$ cat src/rtl/regfile_scoreboard_4bit.sv
// regfile_scoreboard_4bit
// 8 x 4-bit register file with a per-register busy scoreboard.
// Source operands are read combinationally, with write-through bypass from
// the writeback port. Issue stalls on RAW or WAW hazards against registers
// that are still pending. R0 is hardwired to zero and is never marked busy.
module regfile_scoreboard_4bit #(
  parameter int DATA_W = 4,
  parameter int NREG   = 8,
  parameter int AW     = 3
) (
  input  logic              clk,
  input  logic              rst_n,
  input  logic              iss_valid,
  input  logic [AW-1:0]     iss_src_a,
  input  logic [AW-1:0]     iss_src_b,
  input  logic [AW-1:0]     iss_dst,
  output logic              iss_stall,
  output logic [DATA_W-1:0] rd_data_a,
  output logic [DATA_W-1:0] rd_data_b,
  input  logic              wb_valid,
  input  logic [AW-1:0]     wb_addr,
  input  logic [DATA_W-1:0] wb_data,
  output logic [NREG-1:0]   busy_vec
);

  logic [DATA_W-1:0] regs [NREG];
  logic [NREG-1:0]   busy;
  logic [NREG-1:0]   wb_hit;
  logic [NREG-1:0]   eff_busy;
  logic [NREG-1:0]   set_vec;
  logic [NREG-1:0]   busy_nxt;
  logic              accept;

  // Operand read: R0 reads zero, a same-cycle writeback to the address wins
  // over storage so the issue stage never sees a stale value.
  function automatic logic [DATA_W-1:0] read_port(
    input logic [AW-1:0]     addr,
    input logic [DATA_W-1:0] stored,
    input logic              byp_vld,
    input logic [AW-1:0]     byp_addr,
    input logic [DATA_W-1:0] byp_data
  );
    if (addr == '0)
      return '0;
    else if (byp_vld && (byp_addr == addr))
      return byp_data;
    else
      return stored;
  endfunction

  // Hazard detection, issue acceptance and next scoreboard state.
  // A register retiring this cycle is not a hazard; a same-cycle set wins
  // over clear so a new producer issuing to it keeps the bit high.
  always_comb begin
    wb_hit      = wb_valid ? (NREG'(1) << wb_addr) : '0;
    eff_busy    = busy & ~wb_hit;
    iss_stall   = rst_n && iss_valid &&
                  (eff_busy[iss_src_a] || eff_busy[iss_src_b] || eff_busy[iss_dst]);
    accept      = iss_valid && !iss_stall;
    set_vec     = accept ? (NREG'(1) << iss_dst) : '0;
    set_vec[0]  = 1'b0;
    busy_nxt    = set_vec | (busy & ~wb_hit);
    busy_nxt[0] = 1'b0;
  end

  // Read ports are forced to zero while reset is held so a writeback arriving
  // during reset cannot leak through the bypass.
  always_comb begin
    rd_data_a = '0;
    rd_data_b = '0;
    if (rst_n) begin
      rd_data_a = read_port(iss_src_a, regs[iss_src_a], wb_valid, wb_addr, wb_data);
      rd_data_b = read_port(iss_src_b, regs[iss_src_b], wb_valid, wb_addr, wb_data);
    end
  end

  // Register storage: writeback updates any register except R0.
  always_ff @(posedge clk or negedge rst_n) begin
    if (!rst_n) begin
      for (int r = 0; r < NREG; r++) regs[r] <= '0;
    end else if (wb_valid && (wb_addr != '0)) begin
      regs[wb_addr] <= wb_data;
    end
  end

  // Scoreboard bits: reset discards every pending producer.
  always_ff @(posedge clk or negedge rst_n) begin
    if (!rst_n) busy <= '0;
    else        busy <= busy_nxt;
  end

  assign busy_vec = busy;

endmodule

$ cat config.mk
export PLATFORM = ihp-sg13g2
export DESIGN_NAME = regfile_scoreboard_4bit
export DESIGN_NICKNAME = d
export VERILOG_FILES = /design/src/rtl/regfile_scoreboard_4bit.sv
export SDC_FILE = /design/constraint.sdc
export NUM_CORES = 1
export LEC_CHECK = 0
export CAP_MARGIN = 40
export CORE_ASPECT_RATIO = 1.25
export CORE_MARGIN = 22
export CORE_UTILIZATION = 35
export CTS_CLUSTER_DIAMETER = 30
export DETAILED_ROUTE_END_ITERATION = 8
export DONT_BUFFER_PORTS = 1
export HOLD_SLACK_MARGIN = 0.03
export PLACE_DENSITY = 0.47
export RECOVER_POWER = 25
export SLEW_MARGIN = 25
export SYNTH_ARGS = -nofsm -noshare
export SYNTH_HDL_FRONTEND = slang
export SYNTH_SLANG_ARGS = --single-unit
$ cat constraint.sdc
create_clock -name clk -period 1.77 [get_ports clk]
set_input_delay 0.177 -clock clk [delete_from_list [all_inputs] [get_ports clk]]
set_output_delay 0.177 -clock clk [all_outputs]
set_load 0.1 [all_outputs]
==> flow_metrics.env, run 1 <==
export IMPL_antenna_cells=0
export IMPL_synth_top_area_frac=0.398
export IMPL_syn_inst=250
export IMPL_fin_crit_sh=0.762
export IMPL_postCtsHoldBufs=0
export IMPL_clkPwrFrac=0.165
export IMPL_clkLatencyLatePin_ns=0.23
export IMPL_combPwrFrac=0.260
export IMPL_rows=32
export IMPL_endpoint_kind="primary output"
export IMPL_setup_ws_ns=0.420
export IMPL_max_freq_ghz=0.741
export IMPL_dp_hpwl_mm=7.45
export IMPL_grt_remaining_overflow=0
export IMPL_yosysUniqueCellTypes=29
export IMPL_cellPowerDensity_nw_per_um2=546
export IMPL_gp_congestion=0.510
export IMPL_setup_viol=0
export IMPL_via_count=1937
export IMPL_hold_viol_final=0
export IMPL_detailedPlace_worstSlack_ns=0.328
export IMPL_root_buffer="buf_4"
export IMPL_use_metal2=0.148
export IMPL_final_cell_mix="mux2_1, dfrbpq_1, o21ai_1"
export IMPL_peakVddDrop_mv=5.42
export IMPL_use_metal4=0
export IMPL_rsz0062_at_grt="no"
export IMPL_critPathKind="reg -> out"
export IMPL_drtPass1Iterations=4
export IMPL_status="complete, no violations"
export IMPL_grt_pass1_vias=2016
export IMPL_grt_pass1_wl_mm=15.0
export IMPL_clkSinkCount=35
export IMPL_p_int_mw=1.71
export IMPL_busiest_layer="Metal2"
export IMPL_cts_resized=0
export IMPL_drv_fanout=0
export IMPL_synth_seq_area_share=0.398
export IMPL_holdWs_ns=0.0424
export IMPL_antenna_found_initial=0
export IMPL_cp_cell_sequence="mux4_1 -> nor2_1 -> or3_1 -> a21oi_1 -> buf_2"
export IMPL_drt_iter0_markers=109
export IMPL_final_antenna_net_count=0
export IMPL_final_nets=279
export IMPL_synth_area_per_cell_um2=17.2
export IMPL_critical_path_max_fanout=3
export IMPL_die_area_um2=24100
export IMPL_max_slew_margin=0.828
export IMPL_wl_per_cell_um=38.9
export IMPL_yosys_top_cells_area="dfrbpq_1, mux2_1, mux4_1"
export IMPL_post_route_min_period_ns=1.35
export IMPL_p_sw_frac=0.289
export IMPL_p_total_mw=2.41
export IMPL_p_leak_nw=491
export IMPL_tapcell_inserted=0
export IMPL_io_pins=37
export IMPL_core_area_um2=12000
export IMPL_clk_pin_slew_ns=0.04
export IMPL_grt_max_degree=49
export IMPL_drc=0
export IMPL_fp_dieW_um=143
export IMPL_path_buf_inv=1
export IMPL_cp_start_kind="register"
export IMPL_post_synth_top_area_cell="dfrbpq_1"
export IMPL_portBuffers=0
export IMPL_netlist_area_um2=4310
export IMPL_fp_dieH_um=168
export IMPL_critPathTopFamily="buffers and inverters"
export IMPL_num_fill_cells=759
export IMPL_track_usage=0.0598
export IMPL_metal3_usage=0.0964
export IMPL_ys_warnings_count=1
export IMPL_tightest_slew_ns=0.432
export IMPL_syn2layout_area_growth_pct=2.65
export IMPL_p_sw_uw=698
export IMPL_hp_class="in -> async"
export IMPL_critPathSlowestCell="buf_2"
export IMPL_viasPerCell=7.39
export IMPL_slowest_delay_ns=0.24
export IMPL_power_frac_seq=0.574
export IMPL_drive_above_1_share=0.0878
export IMPL_clock_skew_final_ns=0.00181
export IMPL_wl_mm=10.2
export IMPL_worstPathArrival_ns=1.17
export IMPL_ys_seq_elements=35
export IMPL_syn_nets=270
export IMPL_maxCapViolCount=0
export IMPL_drv_slew=0
export IMPL_cts_inserted_buffers=9
export IMPL_final_common_cell="mux2_1"
export IMPL_cts_max_level=3
export IMPL_cts_tree="done"
export IMPL_clk_path_buf_depth=2
export IMPL_post_cts_setup_buffers=0
export IMPL_fin_setup_tns_ns=0
export IMPL_critPathRequiredTime_ns=1.59
export IMPL_start_util=0.360
## registers in the layout (all words and copies together) (netlist names)
register / cells
busy_vec: 7
regs: 28
## synth_stat cells
| cell type | number |
|---|---|
| or2_1 | 4 |
| a221oi_1 | 7 |
| and3_1 | 3 |
| nor2_1 | 21 |
| mux4_1 | 8 |
| o21ai_1 | 22 |
| nand2_1 | 15 |
| xnor2_1 | 6 |
| buf_1 | 8 |
| nand2b_2 | 2 |
| mux2_1 | 36 |
| a21oi_2 | 1 |
| and4_1 | 2 |
| buf_4 | 5 |
| dfrbpq_1 | 35 |
| nor2b_1 | 4 |
| and2_1 | 3 |
| nor3_1 | 5 |
| or3_1 | 7 |
| nand4_1 | 9 |
| nand3_1 | 7 |
| buf_2 | 8 |
| nand2b_1 | 4 |
| a22oi_1 | 5 |
| nand2_2 | 1 |
| a21oi_1 | 13 |
| inv_1 | 7 |
| tielo | 1 |
| nor2b_2 | 1 |
## logic make-up after synthesis
| group | synth area share |
|---|---|
| xor+xnor | 0.0202 |
| flops | 0.398 |
| other cells | 0.00168 |
| compound gates | 0.113 |
| mux | 0.222 |
| simple gates | 0.189 |
| buf+inv | 0.0560 |
## power by group through the flow
| stage | registers (mW) | logic, mW | clock network (mW) |
|---|---|---|---|
| after floorplan | 1.52 | 0.402 | 0 |
| after global placement | 1.40 | 0.629 | 0 |
| after detailed placement | 1.40 | 0.629 | 0 |
| after CTS | 1.39 | 0.632 | 0.405 |
| after global routing | 1.40 | 0.666 | 0.433 |
| final | 1.39 | 0.628 | 0.399 |
## per-layer routing
metal	routed length, um	vias to the layer above
Metal5	0	-
Metal4	165	0
Metal3	4690	28
Metal2	5330	949
Metal1	-	960
## layout make-up
type | count | area, um2 | area share
clock inverter | 5 | 27.2 | 0.00615
timing repair buffer | 19 | 160 | 0.0361
sequential | 35 | 1710 | 0.388
multi-input combinational | 186 | 2350 | 0.530
tie | 1 | 7.26 | 0.00164
inverter | 7 | 38.1 | 0.00861
clock buffer | 9 | 131 | 0.0295
## stage by stage
step | util | instance area, um2 | cells
4_1_cts | 0.370 | 4420 | 262
2_1_floorplan | - | 4310 | 250
6_report | 0.370 | 4420 | 262
5_1_grt | 0.370 | 4420 | 262
3_5_place_dp | 0.357 | 4270 | 248
3_3_place_gp | 0.357 | 4270 | 248
## worst paths after layout
check	cells past startpoint	slack (ns)	endpoint	startpoint
max	5	0.42	rd_data_a[3]	regs[3]
min	0	0.04	busy_vec[1]	rst_n
max reg2reg	6	0.58	busy_vec[6]	busy_vec[6]
max in group asynchronous	0	1.68	regs[0]	rst_n
min reg2reg	1	0.33	regs[26]	regs[26]
min in group clk	1	0.07	regs[5]	wb_data[1]
No activity file was read; power rests on OpenSTA's default activity.
==> run 2: changes to the inputs <==
Settings changed: ABC_AREA set to 1.
Clock period 1.77 ns to 1.4 ns, I/O delays scaled along.
==> flow_metrics.env, run 2 <==
export IMPL_status="finished, violations left"
export IMPL_violations="fanout limit"
export IMPL_grt_remaining_overflow=0
export IMPL_dp_hpwl_mm=8.21
export IMPL_final_cell_mix="nand2_1, o21ai_1, inv_1"
export IMPL_drive_above_1_share=0.138
export IMPL_root_buffer="buf_4"
export IMPL_gp_congestion=0.500
export IMPL_p_leak_nw=454
export IMPL_synth_top_area_frac=0.410
export IMPL_placed_cell_area_um2=4480
export IMPL_clkPwrFrac=0.183
export IMPL_grt_pass1_vias=2299
export IMPL_p_total_mw=2.94
export IMPL_cellPowerDensity_nw_per_um2=615
export IMPL_final_common_cell="nand2_1"
export IMPL_synth_seq_area_share=0.410
export IMPL_ys_warnings_count=1
export IMPL_post_route_util=0.406
export IMPL_rsz0062_at_grt="no"
export IMPL_critPathKind="reg -> out"
export IMPL_fin_crit_sh=0.911
export IMPL_maxCapViolCount=0
export IMPL_grt_pass1_wl_mm=16.2
export IMPL_ys_top_cells_by_count="nand2_1, o21ai_1, a21oi_1, dfrbpq_1, nor2_1"
export IMPL_drv_slew=0
export IMPL_antenna_cells=0
export IMPL_hold_viol_final=0
export IMPL_post_route_min_period_ns=1.27
export IMPL_p_sw_frac=0.294
export IMPL_max_slew_margin=0.673
export IMPL_cp_start_kind="register"
export IMPL_place_inst=349
export IMPL_fp_dieW_um=142
export IMPL_metal2_length_mm=5.81
export IMPL_final_area_um2=4780
export IMPL_antenna_found_initial=0
export IMPL_grt_max_degree=31
export IMPL_critPathRequiredTime_ns=1.26
export IMPL_portBuffers=0
export IMPL_num_fill_cells=785
export IMPL_start_util=0.355
export IMPL_syn_nets=351
export IMPL_tightest_slew_ns=0.820
export IMPL_p_int_mw=2.08
export IMPL_yosys_top_cells_area="dfrbpq_1, nand2_1, o21ai_1"
export IMPL_drt_iter0_markers=176
export IMPL_endpoint_kind="primary output"
export IMPL_metal3_length_mm=4.62
export IMPL_detailedPlace_worstSlack_ns=0.142
export IMPL_setup_viol=0
export IMPL_post_synth_top_area_cell="dfrbpq_1"
export IMPL_fp_dieH_um=166
export IMPL_drc=0
export IMPL_synthMostInstantiatedCell="nand2_1"
export IMPL_clk_pin_slew_ns=0.05
export IMPL_ys_seq_elements=35
export IMPL_track_usage=0.0642
export IMPL_holdPathStages=3
export IMPL_via_count=2330
export IMPL_wl_per_cell_um=29.0
export IMPL_regMostFlops="regs"
export IMPL_power_frac_seq=0.576
export IMPL_worstPathArrival_ns=1.13
export IMPL_ff2ff_path_depth=10
export IMPL_critical_path_max_fanout=4
export IMPL_synth_area_per_cell_um2=12.6
export IMPL_io_pins=37
export IMPL_clkLatencyLatePin_ns=0.23
export IMPL_drtPass1Iterations=4
export IMPL_rows=32
export IMPL_clk_path_buf_depth=2
export IMPL_yosys_most_used_dff="dfrbpq_1"
export IMPL_wl_mm=10.9
export IMPL_final_nets=391
export IMPL_yosysUniqueCellTypes=24
export IMPL_viasPerCell=6.20
export IMPL_syn_inst=331
export IMPL_max_freq_ghz=0.784
export IMPL_clock_skew_final_ns=0.00517
export IMPL_p_sw_uw=865
export IMPL_syn2layout_area_growth_pct=14.4
export IMPL_largest_reg_flops=28
export IMPL_metal4_length_um=440
export IMPL_setup_ws_ns=0.125
export IMPL_finalNonFillerCells=376
export IMPL_combPwrFrac=0.241
export IMPL_clkSinkCount=35
export IMPL_final_antenna_net_count=0
export IMPL_peakVddDrop_mv=4.51
export IMPL_cts_tree="done"
export IMPL_core_area_um2=11800
export IMPL_cts_inserted_buffers=9
export IMPL_hp_class="in -> reg"
export IMPL_cts_max_level=3
export IMPL_tapcell_inserted=0
export IMPL_die_area_um2=23600
export IMPL_drv_fanout=1
export IMPL_netlist_area_um2=4180
==> run 2: worst max-delay path: stages, from the launching register on <==
cell and delay (ns):
dfrbpq_2 0.19, nor2b_2 0.11, inv_2 0.05, nand2_1 0.03, nand3_1 0.09, nand2_1 0.05, nand2_1 0.05, nand3_1 0.06
nand2_2 0.09, nor2b_2 0.07, buf_8 0.12
==> run 2: worst paths after layout <==
path	start	end	slack [ns]
setup / recovery	busy_vec[7]	iss_stall	0.13
hold / removal	iss_dst[2]	busy_vec[3]	0.05
setup reg to reg	busy_vec[7]	busy_vec[6]	0.27
hold reg to reg	regs[20]	regs[20]	0.31
max in group asynchronous	rst_n	regs[6]	0.24
min in group asynchronous	rst_n	busy_vec[5]	0.57
==> run 2: cell type report <==
| type | instances | area [um2] | area share |
|---|---|---|---|
| Clock inverter | 5 | 27.2 | 0.00569 |
| Timing Repair Buffer | 38 | 452 | 0.0945 |
| Tie cell | 1 | 7.26 | 0.00152 |
| Inverter | 34 | 200 | 0.0417 |
| Multi-Input combinational cell | 252 | 2230 | 0.465 |
| Sequential cell | 35 | 1730 | 0.361 |
| Clock buffer | 11 | 145 | 0.0303 |
==> run 2: metrics by stage <==
stage	TNS (ns)	hold slack, ns
finish	0	0.0500
global route	0	0.0363
CTS	0	0.0315
detailed placement	0	0.246
global placement	0	0.242
floorplan	-0.930	0.237
==> run 2: kinds of logic after synthesis <==
group           share of synthesized area
flops                               0.410
mux                               0.00868
other cells                       0.00174
compound gates                      0.212
simple gates                        0.293
buf+inv                            0.0646
xor+xnor                           0.0104
==> run 2: power by group through the flow <==
stage / clock network, mW / logic, mW / registers [mW]
after CTS: 0.551 / 0.697 / 1.69
after floorplan: 0 / 0.406 / 1.82
after detailed placement: 0 / 0.679 / 1.71
after global routing: 0.594 / 0.771 / 1.71
final: 0.539 / 0.709 / 1.70
after global placement: 0 / 0.677 / 1.71
==> run 2: routing by layer <==
metal | track usage | share of wire | up-vias
Metal3 | 0.0951 | 0.42 | 47
Metal5 | 0 | 0.0021 | -
Metal1 | - | - | 1208
Metal2 | 0.170 | 0.53 | 1072
Metal4 | 0 | 0.040 | 3
==> run 2: timing repair <==
action	in CTS	in global routing
setup buffers	0	4
endpoints found under the hold margin	19	27
setup endpoints to repair	0	1
gates resized for setup	0	2
hold buffers	6	1
==> run 3: changes to the inputs <==
Settings changed: CORE_UTILIZATION 35 to 50, PLACE_DENSITY 0.47 to 0.64, RECOVER_POWER 25 to not set.
==> flow_metrics.env, run 3 (synthesized netlist as in run 2, its figures left out) <==
export IMPL_status="complete, no violations"
export IMPL_setup_viol=0
export IMPL_via_count=2383
export IMPL_maxCapViolCount=0
export IMPL_viasPerCell=6.25
export IMPL_grt_max_degree=25
export IMPL_final_area_um2=4780
export IMPL_ff2ff_path_depth=11
export IMPL_critical_path_max_fanout=3
export IMPL_rows=26
export IMPL_final_nets=396
export IMPL_cts_max_level=3
export IMPL_cellPowerDensity_nw_per_um2=607
export IMPL_p_leak_nw=222
export IMPL_cts_tree="done"
export IMPL_wl_mm=10.0
export IMPL_tightest_slew_ns=0.430
export IMPL_portBuffers=0
export IMPL_metal3_length_mm=4.30
export IMPL_drc=0
export IMPL_holdWs_ns=0.0499
export IMPL_antenna_cells=0
export IMPL_regMostFlops="regs"
export IMPL_grt_pass1_wl_mm=15.2
export IMPL_post_route_min_period_ns=1.28
export IMPL_tapcell_inserted=0
export IMPL_hold_viol_final=0
export IMPL_final_cell_mix="nand2_1, o21ai_1, inv_1"
export IMPL_antenna_found_initial=0
export IMPL_drv_slew=0
export IMPL_cp_start_kind="register"
export IMPL_fin_setup_tns_ns=0
export IMPL_gp_congestion=0.506
export IMPL_placed_cell_area_um2=4420
export IMPL_drv_fanout=0
export IMPL_fin_crit_sh=0.912
export IMPL_holdPathStages=3
export IMPL_clkLatencyLatePin_ns=0.23
export IMPL_fp_dieW_um=126
export IMPL_min_from="iss_dst[2]"
export IMPL_cts_resized=0
export IMPL_finalNonFillerCells=381
export IMPL_max_freq_ghz=0.783
export IMPL_path_buf_inv=2
export IMPL_root_buffer="buf_4"
export IMPL_critPathKind="reg -> out"
export IMPL_track_usage=0.0763
export IMPL_grt_pass1_vias=2242
export IMPL_start_util=0.521
export IMPL_num_fill_cells=471
export IMPL_slowest_delay_ns=0.25
export IMPL_fp_dieH_um=146
export IMPL_drt_iter0_markers=177
export IMPL_core_area_um2=8020
export IMPL_critPathRequiredTime_ns=1.26
export IMPL_critPathSlowestCell="buf_2"
export IMPL_syn2layout_area_growth_pct=14.3
export IMPL_max_slew_margin=0.828
export IMPL_drive_above_1_share=0.142
export IMPL_clk_path_buf_depth=2
export IMPL_r2r_end="busy_vec[1]"
export IMPL_worst_hold_path_endpoint="busy_vec[1]"
export IMPL_rsz0062_at_grt="no"
export IMPL_grt_remaining_overflow=0
export IMPL_metal2_length_mm=5.14
export IMPL_final_common_cell="nand2_1"
export IMPL_die_area_um2=18400
export IMPL_cp_cell_sequence="inv_1 -> a21oi_1 -> o21ai_1 -> nand2_1 -> a21oi_2 -> a221oi_1 -> buf_2"
export IMPL_dp_hpwl_mm=7.33
export IMPL_peakVddDrop_mv=7.01
export IMPL_metal4_length_um=535
export IMPL_clkSinkCount=35
export IMPL_post_route_util=0.596
export IMPL_place_inst=349
export IMPL_path_depth=7
export IMPL_clock_skew_final_ns=0.000273
export IMPL_final_antenna_net_count=0
export IMPL_clk_pin_slew_ns=0.04
export IMPL_cts_inserted_buffers=9
export IMPL_rrSetupSlack_ns=0.34
export IMPL_critPathTopFamily="compound AO/OA/AOI/OAI gates"
export IMPL_io_pins=37
export IMPL_largest_reg_flops=28
export IMPL_endpoint_kind="primary output"
export IMPL_hp_class="in -> reg"
export IMPL_worstPathArrival_ns=1.14
export IMPL_r2r_start="busy_vec[7]"
export IMPL_wl_per_cell_um=26.2
export IMPL_drtPass1Iterations=4
==> run 3: cell count changes in the layout (fill, tap and decap cells not counted) <==
cell           previous run  this run
dlygate4sd3_1             7         8
nand2_2                   5         7
buf_1                    23        27
buf_8                     5         1
buf_2                     1         5
nor2_1                   32        31
nor2_2                    8         9
nand2_1                  75        73
inv_2                     5         4
inv_1                    33        34
==> run 3: repair_timing <==
action                                 in CTS  in global routing
endpoints found under the hold margin      35                  1
setup endpoints to repair                   0                  1
hold buffers                                7                  1
setup buffers                               0                  3
==> run 3: metal layers <==
layer | vias up | part of all wire | track usage
Metal1 | 1218 | - | -
Metal2 | 1102 | 0.51 | 0.200
Metal3 | 61 | 0.43 | 0.115
Metal4 | 2 | 0.054 | 0
Metal5 | - | 0.0021 | 0
==> run 3: worst max-delay path by stage <==
stage / from / end / slack, ns
after floorplan: iss_src_b[2] / rd_data_b[0] / -0.32
after global placement: wb_valid / iss_stall / 0.15
after detailed placement: wb_valid / iss_stall / 0.16
after CTS: busy_vec[7] / iss_stall / 0.06
after global routing: busy_vec[7] / iss_stall / 0.002
final: regs[1] / rd_data_b[1] / 0.12
==> run 3: layout make-up <==
cell class	instances	area, um2	share of cell area
sequential	35	1730	0.361
inverter	34	198	0.0414
timing repair buffer	43	439	0.0919
clock inverter	5	27.2	0.00569
tie	1	7.26	0.00152
clock buffer	11	145	0.0304
multi-input combinational	252	2240	0.468
==> run 3: tightest hold or removal path, delay by kind of cell <==
| kind | cells | cell delay [ns] |
|---|---|---|
| simple gates | 3 | 0.10 |
==> run 3: metrics by stage <==
step / setup WS (ns) / power [mW]
2_1_floorplan: -0.316 / 2.23
3_3_place_gp: 0.149 / 2.35
3_5_place_dp: 0.161 / 2.36
4_1_cts: 0.0575 / 2.90
5_1_grt: 0.00232 / 3.02
6_report: 0.123 / 2.90
==> run 3: power breakdown <==
group,internal [mW],switching [mW]
sequential,1.60,0.0892
combinational,0.202,0.493
clock,0.262,0.253
total,2.06,0.835
